===== src/rtl/booth_divider.sv =====
// Sequential signed divider: start, then dividend, then divisor on data_in.
// Restoring division on operand magnitudes over WIDTH cycles.
// Signs are applied in a final FIX cycle: the quotient truncates toward zero,
// and the remainder takes the sign of the dividend.
module booth_divider #(
  parameter int WIDTH = 16
) (
  input  logic             clk,
  input  logic             rst,
  input  logic             start,
  input  logic [WIDTH-1:0] data_in,
  output logic [WIDTH-1:0] quotient,
  output logic [WIDTH-1:0] remainder,
  output logic             done,
  output logic             busy,
  output logic             div_by_zero
);

  localparam int CW = $clog2(WIDTH + 1);

  typedef enum logic [2:0] {
    S_IDLE,
    S_LDA,
    S_LDB,
    S_DIV,
    S_FIX,
    S_DONE
  } state_t;

  state_t           r_state;
  logic [WIDTH-1:0] r_a;      // captured dividend (raw two's complement)
  logic             r_sa;     // dividend sign
  logic             r_sb;     // divisor sign
  logic [WIDTH-1:0] r_q;      // dividend magnitude shifting out / quotient bits shifting in
  logic [WIDTH-1:0] r_m;      // divisor magnitude
  logic [WIDTH:0]   r_r;      // partial remainder
  logic [CW-1:0]    r_count;  // iterations left

  logic [WIDTH-1:0] w_a_mag;
  logic [WIDTH-1:0] w_b_mag;
  logic [WIDTH+1:0] w_shift;
  logic [WIDTH+1:0] w_diff;
  logic             w_fits;
  logic [WIDTH-1:0] w_q_next;
  logic [WIDTH:0]   w_r_next;
  logic [WIDTH-1:0] w_r_low;

  // Operand magnitudes and one restoring-division step.
  // NOTE: every output of this block gets a default first, so no path leaves
  // a signal unassigned and no latch is inferred.
  always_comb begin
    w_a_mag  = r_a;
    w_b_mag  = data_in;
    w_shift  = {r_r, r_q[WIDTH-1]};
    w_diff   = w_shift - {2'b00, r_m};
    w_fits   = ~w_diff[WIDTH+1];
    w_q_next = {r_q[WIDTH-2:0], w_fits};
    w_r_next = w_shift[WIDTH:0];
    w_r_low  = r_r[WIDTH-1:0];
    // Negating the most negative value wraps to itself.
    // Read unsigned, that is exactly 2^(WIDTH-1).
    if (r_a[WIDTH-1])     w_a_mag  = -r_a;
    if (data_in[WIDTH-1]) w_b_mag  = -data_in;
    if (w_fits)           w_r_next = w_diff[WIDTH:0];
  end

  // Control FSM plus datapath registers and registered outputs.
  // NOTE: all state here is updated with non-blocking assignments.
  // Every register therefore sees the values from before the edge,
  // whatever order the statements are written in.
  always_ff @(posedge clk or posedge rst) begin
    if (rst) begin
      r_state     <= S_IDLE;
      r_a         <= '0;
      r_sa        <= 1'b0;
      r_sb        <= 1'b0;
      r_q         <= '0;
      r_m         <= '0;
      r_r         <= '0;
      r_count     <= '0;
      quotient    <= '0;
      remainder   <= '0;
      done        <= 1'b0;
      busy        <= 1'b0;
      div_by_zero <= 1'b0;
    end else begin
      unique case (r_state)
        S_IDLE, S_DONE: begin
          if (start) begin
            r_state <= S_LDA;
            done    <= 1'b0;
            busy    <= 1'b1;
          end
        end

        S_LDA: begin
          r_a     <= data_in;
          r_sa    <= data_in[WIDTH-1];
          r_state <= S_LDB;
        end

        S_LDB: begin
          r_sb <= data_in[WIDTH-1];
          if (data_in == '0) begin
            quotient    <= '1;
            remainder   <= r_a;
            div_by_zero <= 1'b1;
            done        <= 1'b1;
            busy        <= 1'b0;
            r_state     <= S_DONE;
          end else begin
            r_q     <= w_a_mag;
            r_m     <= w_b_mag;
            r_r     <= '0;
            r_count <= CW'(WIDTH);
            r_state <= S_DIV;
          end
        end

        S_DIV: begin
          r_q     <= w_q_next;
          r_r     <= w_r_next;
          r_count <= r_count - 1'b1;
          if (r_count == CW'(1)) r_state <= S_FIX;
        end

        S_FIX: begin
          // The remainder magnitude is below |divisor|, so its low WIDTH bits hold it.
          quotient    <= (r_sa ^ r_sb) ? -r_q : r_q;
          remainder   <= r_sa ? -w_r_low : w_r_low;
          div_by_zero <= 1'b0;
          done        <= 1'b1;
          busy        <= 1'b0;
          r_state     <= S_DONE;
        end

        default: r_state <= S_IDLE;
      endcase
    end
  end

endmodule


===== config.mk =====
export PLATFORM = asap7
export DESIGN_NAME = booth_divider
export DESIGN_NICKNAME = d
export VERILOG_FILES = /design/src/rtl/booth_divider.sv
export SDC_FILE = /design/constraint.sdc
export NUM_CORES = 1
export LEC_CHECK = 0
export BUFFER_PORTS_ARGS = -buffer_cell BUFx4_ASAP7_75t_R
export CAP_MARGIN = 20
export CORE_UTILIZATION = 40
export CORNER = TC
export DETAILED_ROUTE_END_ITERATION = 16
export PLACE_DENSITY = 0.64
export SYNTH_ARGS = -nofsm -noshare
export SYNTH_HDL_FRONTEND = slang
export SYNTH_SLANG_ARGS = --single-unit

===== constraint.sdc =====
# times in ps, capacitances in fF
create_clock -name clk -period 498 [get_ports clk]
set_clock_uncertainty 10 [all_clocks]
set_input_delay 49.8 -clock clk [delete_from_list [all_inputs] [get_ports clk]]
set_output_delay 49.8 -clock clk [all_outputs]
set_load 2 [all_outputs]

===== asap7_excerpts/config.mk =====
# Excerpt of asap7/config.mk
# A value set with ?= is a default, which the design's own settings replace.
export DONT_USE_CELLS          = *x1p*_ASAP7* *xp*_ASAP7*
export DONT_USE_CELLS          += SDF* ICG*
export PLACE_DENSITY ?= 0.60
export MIN_ROUTING_LAYER       ?= M2
export MIN_CLK_ROUTING_LAYER   ?= M4
export MAX_ROUTING_LAYER       ?= M7

===== asap7_excerpts/tech.lef =====
# Excerpt of asap7/lef/asap7_tech_1x_201209.lef
LAYER M2
  TYPE ROUTING ;
  DIRECTION HORIZONTAL ;
  WIDTH 0.018 ;
  PITCH 0.045 0.036 ;
END M2
LAYER M3
  TYPE ROUTING ;
  DIRECTION VERTICAL ;
  PITCH 0.036 ;
  WIDTH 0.018 ;
END M3
LAYER M4
  TYPE ROUTING ;
  DIRECTION HORIZONTAL ;
  PITCH 0.048 ;
  WIDTH 0.024 ;
END M4
LAYER M5
  TYPE ROUTING ;
  DIRECTION VERTICAL ;
  PITCH 0.048 ;
  WIDTH 0.024 ;
END M5
LAYER M6
  TYPE ROUTING ;
  DIRECTION HORIZONTAL ;
  PITCH 0.064 ;
  WIDTH 0.032 ;
END M6
LAYER M7
  TYPE ROUTING ;
  DIRECTION VERTICAL ;
  PITCH 0.064 ;
  WIDTH 0.032 ;
  TYPE ROUTING ;
  DIRECTION VERTICAL ;
END M7
# Excerpt of asap7/lef/asap7sc7p5t_28_R_1x_220121a.lef
SITE asap7sc7p5t
  CLASS CORE ;
  SIZE 0.054 BY 0.270 ;
END asap7sc7p5t

===== asap7_excerpts/setRC.tcl =====
# Excerpt of asap7/setRC.tcl
# kohm/um and fF/um, for estimates until the routed wires are extracted.
set_layer_rc -layer M2 -resistance 4.62311E-02 -capacitance 1.84542E-01
set_layer_rc -layer M3 -resistance 3.63251E-02 -capacitance 1.53955E-01
set_layer_rc -layer M4 -resistance 2.03083E-02 -capacitance 1.89434E-01
set_layer_rc -layer M5 -resistance 1.93005E-02 -capacitance 1.71593E-01
set_layer_rc -layer M6 -resistance 1.18619E-02 -capacitance 1.76146E-01
set_layer_rc -layer M7 -resistance 1.25311E-02 -capacitance 1.47030E-01
set_wire_rc -signal -resistance 3.23151E-02 -capacitance 1.73323E-01
set_wire_rc -clock -resistance 5.13971E-02 -capacitance 1.44549E-01

===== asap7_excerpts/cells.lib =====
/* Excerpt of the cell library that the flow read, with its values unchanged. Cells: for some kinds
   of gate, the type with the most instances after synthesis of run 1. Some cells of the worst setup
   path after synthesis of run 1 are included. Some of that path's arcs have their delay table, with
   only the index points near the path's slews and loads. Of an arc's conditions, only those that
   set its delay on the path are kept. All files have the units and conditions of the first.
   Everything else is left out. */
/* asap7/lib/NLDM/asap7sc7p5t_AO_RVT_TT_nldm_211120.lib.gz */
library (asap7sc7p5t_AO_RVT_TT_nldm_211120) {
  delay_model : table_lookup;
  capacitive_load_unit (1,ff);
  leakage_power_unit : "1pW";
  time_unit : "1ps";
  voltage_unit : "1V";
  nom_temperature : 25;
  nom_voltage : 0.7;
  operating_conditions (PVT_0P7V_25C) {
    process : 1;
    temperature : 25;
    voltage : 0.7;
  }
  lu_table_template (delay_template_7x7_x1) {
    variable_1 : input_net_transition;
    variable_2 : total_output_net_capacitance;
  }
  cell (AO21x1_ASAP7_75t_R) {
    area : 0.08748;
    leakage_power () {
      value : 121.333;
    }
    pin (Y) {
      direction : output;
      function : "(A1 * A2) + (B)";
    }
    pin (A1) {
      direction : input;
      capacitance : 0.556025;
    }
    pin (A2) {
      direction : input;
      capacitance : 0.57002;
    }
    pin (B) {
      direction : input;
      capacitance : 0.570737;
    }
  }
  cell (AOI22x1_ASAP7_75t_R) {
    area : 0.1458;
    pin (Y) {
      direction : output;
      function : "(!A1 * !B1) + (!A1 * !B2) + (!A2 * !B1) + (!A2 * !B2)";
      timing () {
        related_pin : "A2";
        timing_sense : negative_unate;
        timing_type : combinational;
        when : "(A1 * !B1 * B2)";
        cell_rise (delay_template_7x7_x1) {
          index_1 ("10, 20, 40");
          index_2 ("0.72, 1.44");
          values ( \
            "12.8441, 15.8025", \
            "15.9519, 18.8984", \
            "20.5719, 24.5059" \
          );
        }
      }
    }
    pin (A1) {
      direction : input;
      capacitance : 1.07125;
    }
    pin (A2) {
      direction : input;
      capacitance : 1.20547;
    }
    pin (B1) {
      direction : input;
      capacitance : 0.977455;
    }
    pin (B2) {
      direction : input;
      capacitance : 1.12135;
    }
  }
}
/* asap7/lib/NLDM/asap7sc7p5t_INVBUF_RVT_TT_nldm_220122.lib.gz */
library (asap7sc7p5t_INVBUF_RVT_TT_nldm_211120) {
  lu_table_template (delay_template_7x7_x1) {
    variable_1 : input_net_transition;
    variable_2 : total_output_net_capacitance;
  }
  cell (BUFx3_ASAP7_75t_R) {
    area : 0.08748;
    pin (Y) {
      direction : output;
      function : "A";
      timing () {
        related_pin : "A";
        timing_sense : positive_unate;
        timing_type : combinational;
        cell_fall (delay_template_7x7_x1) {
          index_1 ("10, 20");
          index_2 ("2.88, 5.76");
          values ( \
            "20.5664, 24.3236", \
            "24.2364, 27.9728" \
          );
        }
      }
    }
    pin (A) {
      direction : input;
      capacitance : 0.62959;
    }
  }
  cell (INVx1_ASAP7_75t_R) {
    area : 0.04374;
    leakage_power () {
      value : 51.1588;
    }
    pin (Y) {
      direction : output;
      function : "!A";
    }
    pin (A) {
      direction : input;
      capacitance : 0.619928;
    }
  }
}
/* asap7/lib/NLDM/asap7sc7p5t_OA_RVT_TT_nldm_211120.lib.gz */
library (asap7sc7p5t_OA_RVT_TT_nldm_211120) {
  lu_table_template (delay_template_7x7_x1) {
    variable_1 : input_net_transition;
    variable_2 : total_output_net_capacitance;
  }
  cell (OA21x2_ASAP7_75t_R) {
    area : 0.10206;
    leakage_power () {
      value : 177.822;
    }
    pin (Y) {
      direction : output;
      function : "(A1 * B) + (A2 * B)";
      timing () {
        related_pin : "A1";
        timing_sense : positive_unate;
        timing_type : combinational;
        cell_fall (delay_template_7x7_x1) {
          index_1 ("10, 20, 40");
          index_2 ("1.44, 2.88, 5.76");
          values ( \
            "25.1168, 28.5936, 34.3381", \
            "27.6404, 31.1131, 36.8611", \
            "32.2388, 35.7356, 41.5246" \
          );
        }
      }
    }
    pin (A1) {
      direction : input;
      capacitance : 0.554684;
    }
    pin (A2) {
      direction : input;
      capacitance : 0.584891;
    }
    pin (B) {
      direction : input;
      capacitance : 0.572654;
    }
  }
}
/* asap7/lib/NLDM/asap7sc7p5t_SEQ_RVT_TT_nldm_220123.lib */
library (asap7sc7p5t_SEQ_RVT_TT_nldm_220123) {
  cell (DFFASRHQNx1_ASAP7_75t_R) {
    area : 0.37908;
    leakage_power () {
      value : 288.555;
    }
    pin (QN) {
      direction : output;
      function : "IQN";
    }
    pin (CLK) {
      direction : input;
      capacitance : 0.462899;
    }
    pin (D) {
      direction : input;
      capacitance : 0.561679;
    }
    pin (RESETN) {
      direction : input;
      capacitance : 0.73979;
    }
    pin (SETN) {
      direction : input;
      capacitance : 1.07945;
    }
    ff (IQN,IQNN) {
      clear : "!SETN";
      clocked_on : "CLK";
      next_state : "!D";
      preset : "!RESETN";
    }
  }
}
/* asap7/lib/NLDM/asap7sc7p5t_SIMPLE_RVT_TT_nldm_211120.lib.gz */
library (asap7sc7p5t_SIMPLE_RVT_TT_nldm_211120) {
  lu_table_template (delay_template_7x7_x1) {
    variable_1 : input_net_transition;
    variable_2 : total_output_net_capacitance;
  }
  cell (OR4x1_ASAP7_75t_R) {
    area : 0.10206;
    pin (Y) {
      direction : output;
      function : "(A) + (B) + (C) + (D)";
      timing () {
        related_pin : "D";
        timing_sense : positive_unate;
        timing_type : combinational;
        cell_fall (delay_template_7x7_x1) {
          index_1 ("10, 20, 40");
          index_2 ("0.72, 1.44, 2.88");
          values ( \
            "37.6846, 41.7428, 48.3407", \
            "39.549, 43.6281, 50.2253", \
            "42.9612, 47.0284, 53.5922" \
          );
        }
      }
    }
    pin (A) {
      direction : input;
      capacitance : 0.596175;
    }
    pin (B) {
      direction : input;
      capacitance : 0.551855;
    }
    pin (C) {
      direction : input;
      capacitance : 0.547777;
    }
    pin (D) {
      direction : input;
      capacitance : 0.567232;
    }
  }
}

; ---- Cells and area after synthesis of run 1, for the excerpt's cell types
[synth_cells_by_type]
columns = cell_type, n, area_um2
row1 = DFFASRHQNx1, 109, 41.320
row2 = INVx1, 81, 3.543
row3 = AO21x1, 65, 5.686
row4 = OA21x2, 60, 6.124
row5 = AOI22x1, 15, 2.187
row6 = BUFx3, 5, 0.437
row7 = OR4x1, 3, 0.306
row8 = other types (26), 432, 48.216
row9 = total, 770, 107.819

; ---- Cell delays on the worst setup path before layout of run 1
; Ideal clock, no wire load.
[synth_path_start]
path_type = input to register
port_arrival_ps = 49.8
[synth_path_arcs]
columns = cell_type, arc, edge_in_out, input_transition_ps, fanout, load_cap_fF, arc_delay_ps, t_out_ps
row1 = OR5x1, E to Y, fall to fall, 0.0, 3, 2.13, 52.4, 102.2
row2 = OR3x1, C to Y, fall to fall, 26.4, 3, 2.50, 40.3, 142.5
row3 = OR3x1, C to Y, fall to fall, 23.7, 3, 2.13, 38.3, 180.7
row4 = OR3x1, C to Y, fall to fall, 21.3, 3, 2.13, 37.8, 218.6
row5 = OR3x1, C to Y, fall to fall, 21.3, 4, 3.14, 41.9, 260.5
row6 = OR4x1, D to Y, fall to fall, 27.8, 1, 0.63, 40.4, 300.8
row7 = BUFx3, A to Y, fall to fall, 13.4, 7, 5.35, 25.1, 325.9
row8 = OA21x2, A1 to Y, fall to fall, 16.6, 1, 0.53, 24.6, 350.5
row9 = BUFx2, A to Y, fall to fall, 8.8, 10, 8.86, 33.3, 383.8
row10 = BUFx4f, A to Y, fall to fall, 33.7, 10, 11.57, 35.6, 419.4
row11 = AOI22x1, A2 to Y, fall to rise, 24.3, 1, 0.56, 16.3, 435.6
[synth_path_end]
arrival_ps = 435.6
t_required_ps = 459.5
slack_ps = 23.9

==> results of run 1 <==
routing by layer:
| layer | global-route usage | vias up |
|---|---|---|
| M1 | - | 2869 |
| M2 | 0.198 | 4279 |
| M3 | 0.155 | 357 |
| M4 | 0.0121 | 32 |
| M5 | 0.0160 | 0 |
| M6 | 0 | 0 |
| M7 | 0 | - |
report_power, final:
part           leakage, nW  switching [W]  internal (W)
registers             19.6       0.000142      0.000423
logic                 67.1       0.000568      0.000643
clock network         2.07       0.000102     0.0000435
total                 88.8       0.000812       0.00111
sequential cells by signal, indices dropped and copies added (netlist names):
signal	flops
busy	1
div_by_zero	1
done	1
quotient	16
r_a	16
r_count	5
r_m	16
r_q	16
r_r	17
r_sb	1
r_state	3
remainder	16
final timing paths:
check                                  from           end  slack [ps]  depth (start not counted)
worst max register to register       r_m[0]        r_r[4]          31                         12
worst min register to register  quotient[6]   quotient[6]          45                          1
worst min-delay path                    rst  remainder[7]           2                          2
worst max-delay path                 r_m[0]        r_r[4]          31                         12
min in group clk                      start          done           3                          3
max in group asynchronous               rst        r_r[4]         355                          3
synthesized netlist by cell type, types with 5 or more instances:
cell           n  area (um2)
AND3x1        27        2.36
OA211x2       35        4.08
AOI21x1       29        3.38
AOI22x1       15        2.19
OR3x1         29        2.54
OAI21x1       21        2.45
XNOR2x2       59        9.46
INVx1         81        3.54
NAND2x1       60        5.25
NAND3x1       11        1.76
AO21x1        65        5.69
XOR2x2        19        3.05
MAJx2         11        1.44
OA21x2        60        6.12
DFFASRHQNx1  109        41.3
AND2x2        31        2.71
OR2x2          5       0.437
BUFx3          5       0.437
AO32x1        16        1.87
NOR2x1        15        1.31
BUFx2         40        2.92
worst max-delay path: cells and delay by family, from the launching register on:
kind / cells / cell delay [ps]
AO/OA/AOI/OAI: 3 / 83
flip-flops: 1 / 62
adder cells (fa/ha/maj): 2 / 64
XOR/XNOR: 1 / 58
buffers and inverters: 2 / 62
AND/OR/NAND/NOR: 4 / 99
layout by cell type, fill, tap and decap left out, types with 31 or more instances in the layout:
cell type    count
AO21x1          65
BUFx4           62
OA211x2         35
XNOR2x2         59
AND2x2          31
TIEHIx1        109
OA21x2          60
DFFASRHQNx1    109
INVx1           80
NAND2x1         60
what timing repair did:
| item | 4_1_cts | 5_1_grt |
|---|---|---|
| hold endpoints to repair | 16 | 0 |
| hold buffers | 15 | 0 |
| resized for setup | 0 | 0 |
area by class of cell:
type / instances / area share
multi-input cells: 533 / 0.478
repair buffers: 96 / 0.0739
clock buffers: 9 / 0.00739
well taps: 120 / 0.0281
inverters: 81 / 0.0287
flip-flops and latches: 109 / 0.332
clock inverters: 7 / 0.0131
tie cells: 109 / 0.0383
per-stage QoR:
stage	hold WS (ps)	TNS (ps)
finish	1.72	0
global route	1.62	0
CTS	2.49	0
detailed placement	47.3	-309
global placement	46.6	-217
floorplan	44.8	0
cells by family after synthesis:
group	after synthesis	synth area share
XOR/XNOR	78	0.116
adder cells (fa/ha/maj)	12	0.0153
AO/OA/AOI/OAI	251	0.254
buffers and inverters	127	0.0650
flip-flops	109	0.383
AND/OR/NAND/NOR	192	0.166
other	1	0.000406
==> impl_metrics.ini, run 1 <==
[logic_synthesis]
syn-mean-instance-area_um2 = 0.140
syn_inst = 770
yosys_warnings = 1
synthesis.area_um2 = 108
synth-seq-cells = 109
async_flop_share = 1.00
yosysSeqAreaShare = 0.383
ys_types = 33
ys.flop_type = DFFASRHQNx1

[die]
rows = 60
start_util = 0.407
fp.dieW_um = 18.4
die_area_um2 = 339
die_h_um = 18.4
coreArea_um2 = 265
io_pins = 54

[power]
power_leakage_nw = 88.8
ir_worst_vdd_mv = 5.37
powerDensity_mw_per_mm2 = 15500
power_w = 0.00192

[clocking]
cts-root-buf = BUFx4
cts.sinks = 109
clk_latency_ps = 71
clkTransAtPathRegs_ps = 35
cts_tree = built
htreeDepth = 3
numCtsBuffers = 9
clockBufferDepth = 2
post-cts-setup-buffers = 0

[finish]
drive_gt1_frac = 0.354
insertedDiodeCount = 0
multiInputGateArea_um2 = 59.4
area_delta_synth_final_pct = 15.3
post-route-cell-area_um2 = 124
final_cells = 1064
fillers = 1387
seqCellArea_um2 = 41.3
fin_nets = 959
final_util = 0.469

[place]
post_dp_cell_area_um2 = 121
dp_worst_setup_slack_ps = -21.5
dp.cells = 1033
post-dp-hpwl_mm = 1.63
gp_congestion = 0.561
io_buffers = 53

[critical_path]
end_kind = flop
start_kind = flop
arrival_ps = 508
cp_max_fo = 15
crit_required_ps = 539
path_cells = INVx1, AND2x2, FAx1, MAJx2, NAND3x1, AO21x1, AND2x2, OA211x2, XNOR2x2, BUFx3, NAND3x1, AO32x1
slowest_stage = DFFASRHQNx1
worst-setup-path-type = reg -> reg
critPathMaxStageDelay_ps = 62

[route]
viasPerCell = 7.08
wl_m2_um = 923
wl_m3_mm = 1.07
top_layer = M5
drc_errors = 0
antenna_left = 0
dr.pass1.iters = 3
routedWlPerCell_um = 2.07
via_count = 7537
wl_m4_um = 173
drtIter0Drc = 172
routed_wl_mm = 2.20

[sta]
period_share = 0.938
rsz0062_at_grt = false
fin_crit_ps = 467
max_slew_margin = 0.426
fin_ws_ps = 30.7
hold_viol = 0
clock.fmax_ghz = 2.14
maxSlewViolCount = 0
setup_viol = 0
worst_pin_slew_ps = 184

[run]
max_cap_violations = 0

[outcome]
status = complete, no violations

[global_routing]
track_usage = 0.0779
grt_pass1_vias = 6605
grt_first_pass_wirelength_mm = 3.44
grt_overflow = 0
grt_max_degree = 58

[hold_path]
hold_class = in -> async
Note: power is estimated with default switching activity, not from simulation.
==> inputs of run 2 (changes only) <==
--- a/config.mk
+++ b/config.mk
@@ -8,4 +8,5 @@
 export BUFFER_PORTS_ARGS = -buffer_cell BUFx4_ASAP7_75t_R
 export CAP_MARGIN = 20
+export CORE_MARGIN = 2
 export CORE_UTILIZATION = 40
 export CORNER = TC
==> constraint.sdc (replaced) <==
# times in ps, capacitances in fF
create_clock -name clk -period 498 [get_ports clk]
set_clock_uncertainty 10 [all_clocks]
set_input_delay 99.6 -clock clk [delete_from_list [all_inputs] [get_ports clk]]
set_output_delay 99.6 -clock clk [all_outputs]
set_load 2 [all_outputs]
==> run 2 against run 1 <==
  * Sequential share of layout area fell by 0.066 points
  * Core utilization rose by 0.094 points
  * Sequential cell count did not move
  * Critical path depth rose by 1
  * Global-route usage fell by 1.2 points
  * Setup slack got worse by 7.6 ps
  * Power rose by 0.71%
  * Count of clock-buffer cells in the layout did not move
  * Via count fell by 0.74%
==> impl_metrics.ini, run 2 (same netlist as run 1, synthesis figures left out) <==
[outcome]
status = complete, no violations

[global_routing]
track_usage = 0.0660
grt_pass1_vias = 6724
grt_max_degree = 84
grt_first_pass_wirelength_mm = 3.55
grt_overflow = 0
use_m3 = 0.133
grt.busiest_layer = M2
grtUsagem2 = 0.160
grtUsagem4 = 0.0130

[sta]
setup_viol = 0
clock.fmax_ghz = 2.11
maxSlewViolCount = 0
max_slew_margin = 0.487
worst_pin_slew_ps = 164
fin_ws_ps = 23.2
period_share = 0.953
hold_viol = 0
rsz0062_at_grt = false
setup_tns_ps = 0
fin_crit_ps = 475

[die]
rows = 60
die_h_um = 20.4
start_util = 0.407
fp.dieW_um = 20.4
die_area_um2 = 417
io_pins = 54
coreArea_um2 = 265

[place]
gp_congestion = 0.556
dp_worst_setup_slack_ps = -2.92
dp.cells = 1046
post-dp-hpwl_mm = 1.74
io_buffers = 53

[critical_path]
slowest_stage = DFFASRHQNx1
crit_required_ps = 540
rr_endpoint = r_r[1]
crit_buf_inv = 2
path_cells = INVx1, AND2x2, FAx1, MAJx2, NAND3x1, AO21x1, AND2x2, OA211x2, XNOR2x2, BUFx3, NOR2x1, AO21x1, AO32x1
r2r_setup_slack_ps = 23
r2r-start = r_m[0]
rr_worst_depth = 13
cp_max_fo = 13
critPathMaxStageDelay_ps = 61
cp_top_family = simple AND/OR/NAND/NOR gates
arrival_ps = 517
start_kind = flop
end_kind = flop
worst-setup-path-type = reg -> reg

[clocking]
htreeDepth = 3
cts-root-buf = BUFx4
numCtsBuffers = 9
clkTransAtPathRegs_ps = 35
cts_tree = built
cts_resized = 0
clk_latency_ps = 72
post-cts-setup-buffers = 0
cts_hold_buf = 0
cts.sinks = 109
clockBufferDepth = 2

[route]
routed_wl_mm = 2.25
dr.pass1.iters = 4
drc_errors = 0
routedWlPerCell_um = 2.12
viasPerCell = 7.04
antenna_left = 0
via_count = 7481
drtIter0Drc = 184

[power]
ir_worst_vdd_mv = 5.74
powerDensity_mw_per_mm2 = 15500
power_w = 0.00194
power_leakage_nw = 90.5

[finish]
final_util = 0.470
largest_reg_flops = 17
final_cells = 1062
fillers = 1417
regMostFlops = r_r
drive_gt1_frac = 0.352
insertedDiodeCount = 0
final_cell_mix = DFFASRHQNx1 (109), TIEHIx1 (109), INVx1 (80), AO21x1 (65), BUFx4 (62)
fin_nets = 957
area_delta_synth_final_pct = 15.6

[run]
max_cap_violations = 0

[hold_path]
hold_class = in -> async
[run 2: worst register-to-register path, stage delays in order (launching register included)]
cell	delay [ps]
DFFASRHQNx1	61
INVx1	23
AND2x2	27
FAx1	25
MAJx2	40
NAND3x1	28
AO21x1	23
AND2x2	28
OA211x2	32
XNOR2x2	55
BUFx3	48
NOR2x1	15
AO21x1	17
AO32x1	24
[run 2: layout make-up]
cell class | instances | area [um2] | share of cell area
Tie cell | 109 | 4.77 | 0.0383
Sequential cell | 109 | 41.3 | 0.332
Clock inverter | 7 | 1.60 | 0.0129
Clock buffer | 9 | 0.919 | 0.00737
Inverter | 81 | 3.57 | 0.0287
Timing Repair Buffer | 94 | 9.46 | 0.0760
Tap cell | 120 | 3.50 | 0.0281
Multi-Input combinational cell | 533 | 59.4 | 0.477
[run 2: power by group]
part	internal (W)	switching, W	leakage (nW)
clock network	0.0000447	0.000103	2.24
registers	0.000423	0.000150	19.6
logic	0.000653	0.000562	68.6
[run 2: worst max path at each step]
stage	startpoint	endpoint	slack, ps	cells after the start
after detailed placement	data_in[0]	r_q[11]	-3	11
after floorplan	data_in[0]	r_q[1]	-17	11
after CTS	r_m[0]	r_r[1]	27	13
after global placement	data_in[0]	r_q[11]	3	11
after global routing	r_m[0]	r_r[1]	8	13
final	r_m[0]	r_r[1]	23	13
[run 2: per-layer routing]
| metal | wire length, um | part of all wire |
|---|---|---|
| M3 | 1100 | 0.49 |
| M5 | 44 | 0.020 |
| M7 | 0 | 0 |
| M4 | 175 | 0.078 |
| M2 | 929 | 0.41 |
| M6 | 0 | 0 |
[run 2: stage by stage]
step	hold WS (ps)	instance area, um2
after floorplan	44.8	113
after global placement	46.9	122
after detailed placement	47.0	122
after CTS	34.0	125
after global routing	32.6	125
final	34.1	125
==> inputs of run 3 (changes only) <==
BUFFER_PORTS_ARGS = default   (was -buffer_cell BUFx4_ASAP7_75t_R)
DONT_BUFFER_PORTS = 1   (was default)
PLACE_DENSITY = default   (was 0.64)
PLACE_DENSITY_LB_ADDON = 0.3   (was default)
==> run 3 against run 2 <==
  * Global-route usage about the same
  * Sequential cell count unchanged
  * Core utilization down 2.6 points
  * Largest power group unchanged
  * Critical path depth unchanged
  * Setup slack better by 4.8 ps
  * Sequential power about the same
  * Critical path type unchanged
==> impl_metrics.ini, run 3 (same netlist as run 1, synthesis figures left out) <==
[sta]
maxSlewViolCount = 0
fin_crit_ps = 470
setup_viol = 0
max_slew_margin = 0.264
period_share = 0.944
hold_viol = 0
clock.fmax_ghz = 2.13
fin_hold_ws_ps = 19.9
rsz0062_at_grt = false
fin_ws_ps = 28.0
setup_tns_ps = 0
worst_pin_slew_ps = 235

[clocking]
post-cts-setup-buffers = 0
numCtsBuffers = 9
clockBufferDepth = 2
cts-root-buf = BUFx4
cts_tree = built
htreeDepth = 3
clk_latency_ps = 70
cts_hold_buf = 0
cts_resized = 0
clkTransAtPathRegs_ps = 33
cts.sinks = 109

[place]
dp_worst_setup_slack_ps = 3.23
post-dp-hpwl_mm = 1.73
post_dp_cell_area_um2 = 116
io_buffers = 0
gp_congestion = 0.564

[critical_path]
worst-setup-path-type = reg -> reg
cp_max_fo = 11
crit_buf_inv = 2
cp_top_family = simple AND/OR/NAND/NOR gates
slowest_stage = DFFASRHQNx1
path_cells = INVx1, AND2x2, FAx1, MAJx2, NAND3x1, AO21x1, AND2x2, OA211x2, XNOR2x2, BUFx3, NOR2x1, AO21x1, AO32x1
end_kind = flop
arrival_ps = 513
r2r_setup_slack_ps = 28
critPathMaxStageDelay_ps = 60
crit_required_ps = 541
start_kind = flop

[route]
top_layer = M5
routedWlPerCell_um = 2.28
wl_m2_um = 962
routed_wl_mm = 2.28
drtIter0Drc = 205
antenna_left = 0
dr.pass1.iters = 3
drc_errors = 0
via_count = 7360
wl_m4_um = 206
wl_m3_mm = 1.07
viasPerCell = 7.36

[power]
ir_worst_vdd_mv = 5.35
powerDensity_mw_per_mm2 = 15800
power_leakage_nw = 81.9

[finish]
fin_nets = 895
drive_gt1_frac = 0.307
final_util = 0.444
largest_reg_flops = 17
post-route-cell-area_um2 = 118
final_cell_mix = DFFASRHQNx1 (109), TIEHIx1 (109), INVx1 (80), AO21x1 (65)
regMostFlops = r_r
area_delta_synth_final_pct = 9.07
insertedDiodeCount = 0

[die]
fp.dieW_um = 20.4
coreArea_um2 = 265
rows = 60
start_util = 0.407
io_pins = 54
die_area_um2 = 417
die_h_um = 20.4

[run]
max_cap_violations = 0

[global_routing]
grt_pass1_vias = 6236
grt_max_degree = 63
grt_overflow = 0
grt_first_pass_wirelength_mm = 3.48
track_usage = 0.0657

[outcome]
status = complete, no violations

[hold_path]
hold_class = in -> reg
-- run 3: changes by cell type in the layout (fill, tap and decap cells not counted), sizes merged --
| cell | change |
|---|---|
| BUF | -61 |
| INV | +3 |
| CKINVDC | -4 |
-- run 3: worst reg2reg max path, delay by kind of cell, from the launching register on --
family,cells,stage delay (ps)
adder cells (fa/ha/maj),2,64
buffers and inverters,2,69
AO/OA/AOI/OAI,4,97
flip-flops,1,60
XOR/XNOR,1,54
AND/OR/NAND/NOR,4,98
-- run 3: final cells by class --
type | instances | area (um2)
tie | 109 | 4.77
fill | 1423 | 147
clock inverter | 6 | 0.554
timing repair buffer | 32 | 3.32
clock buffer | 10 | 1.12
sequential | 109 | 41.3
inverter | 81 | 3.57
tap | 120 | 3.50
multi-input combinational | 533 | 59.4
-- run 3: per-layer routing --
layer / up-vias / GRT usage
M1: 2741 / -
M7: - / 0
M4: 42 / 0.0205
M3: 337 / 0.124
M5: 0 / 0.0141
M6: 0 / 0
M2: 4240 / 0.163
-- run 3: worst paths after layout --
check,startpoint,endpoint,cells after the start
setup / recovery,r_m[0],r_r[1],13
hold / removal,data_in[4],r_a[4],1
setup reg to reg,r_m[0],r_r[1],13
hold reg to reg,quotient[9],quotient[9],1
max in group asynchronous,rst,r_q[0],2
min in group asynchronous,rst,remainder[7],1
-- run 3: power by group --
part / leakage, nW / internal, W / total [W] / switching, W
Sequential: 19.6 / 0.000423 / 0.000570 / 0.000147
Clock: 2.05 / 0.0000478 / 0.000141 / 0.0000936
Combinational: 60.2 / 0.000597 / 0.00115 / 0.000554
-- run 3: through the flow --
stage / power, W / instances
finish: 0.00186 / 1000
global route: 0.00194 / 1000
floorplan: 0.00162 / 878
CTS: 0.00187 / 1000
global placement: 0.00173 / 984
detailed placement: 0.00173 / 984
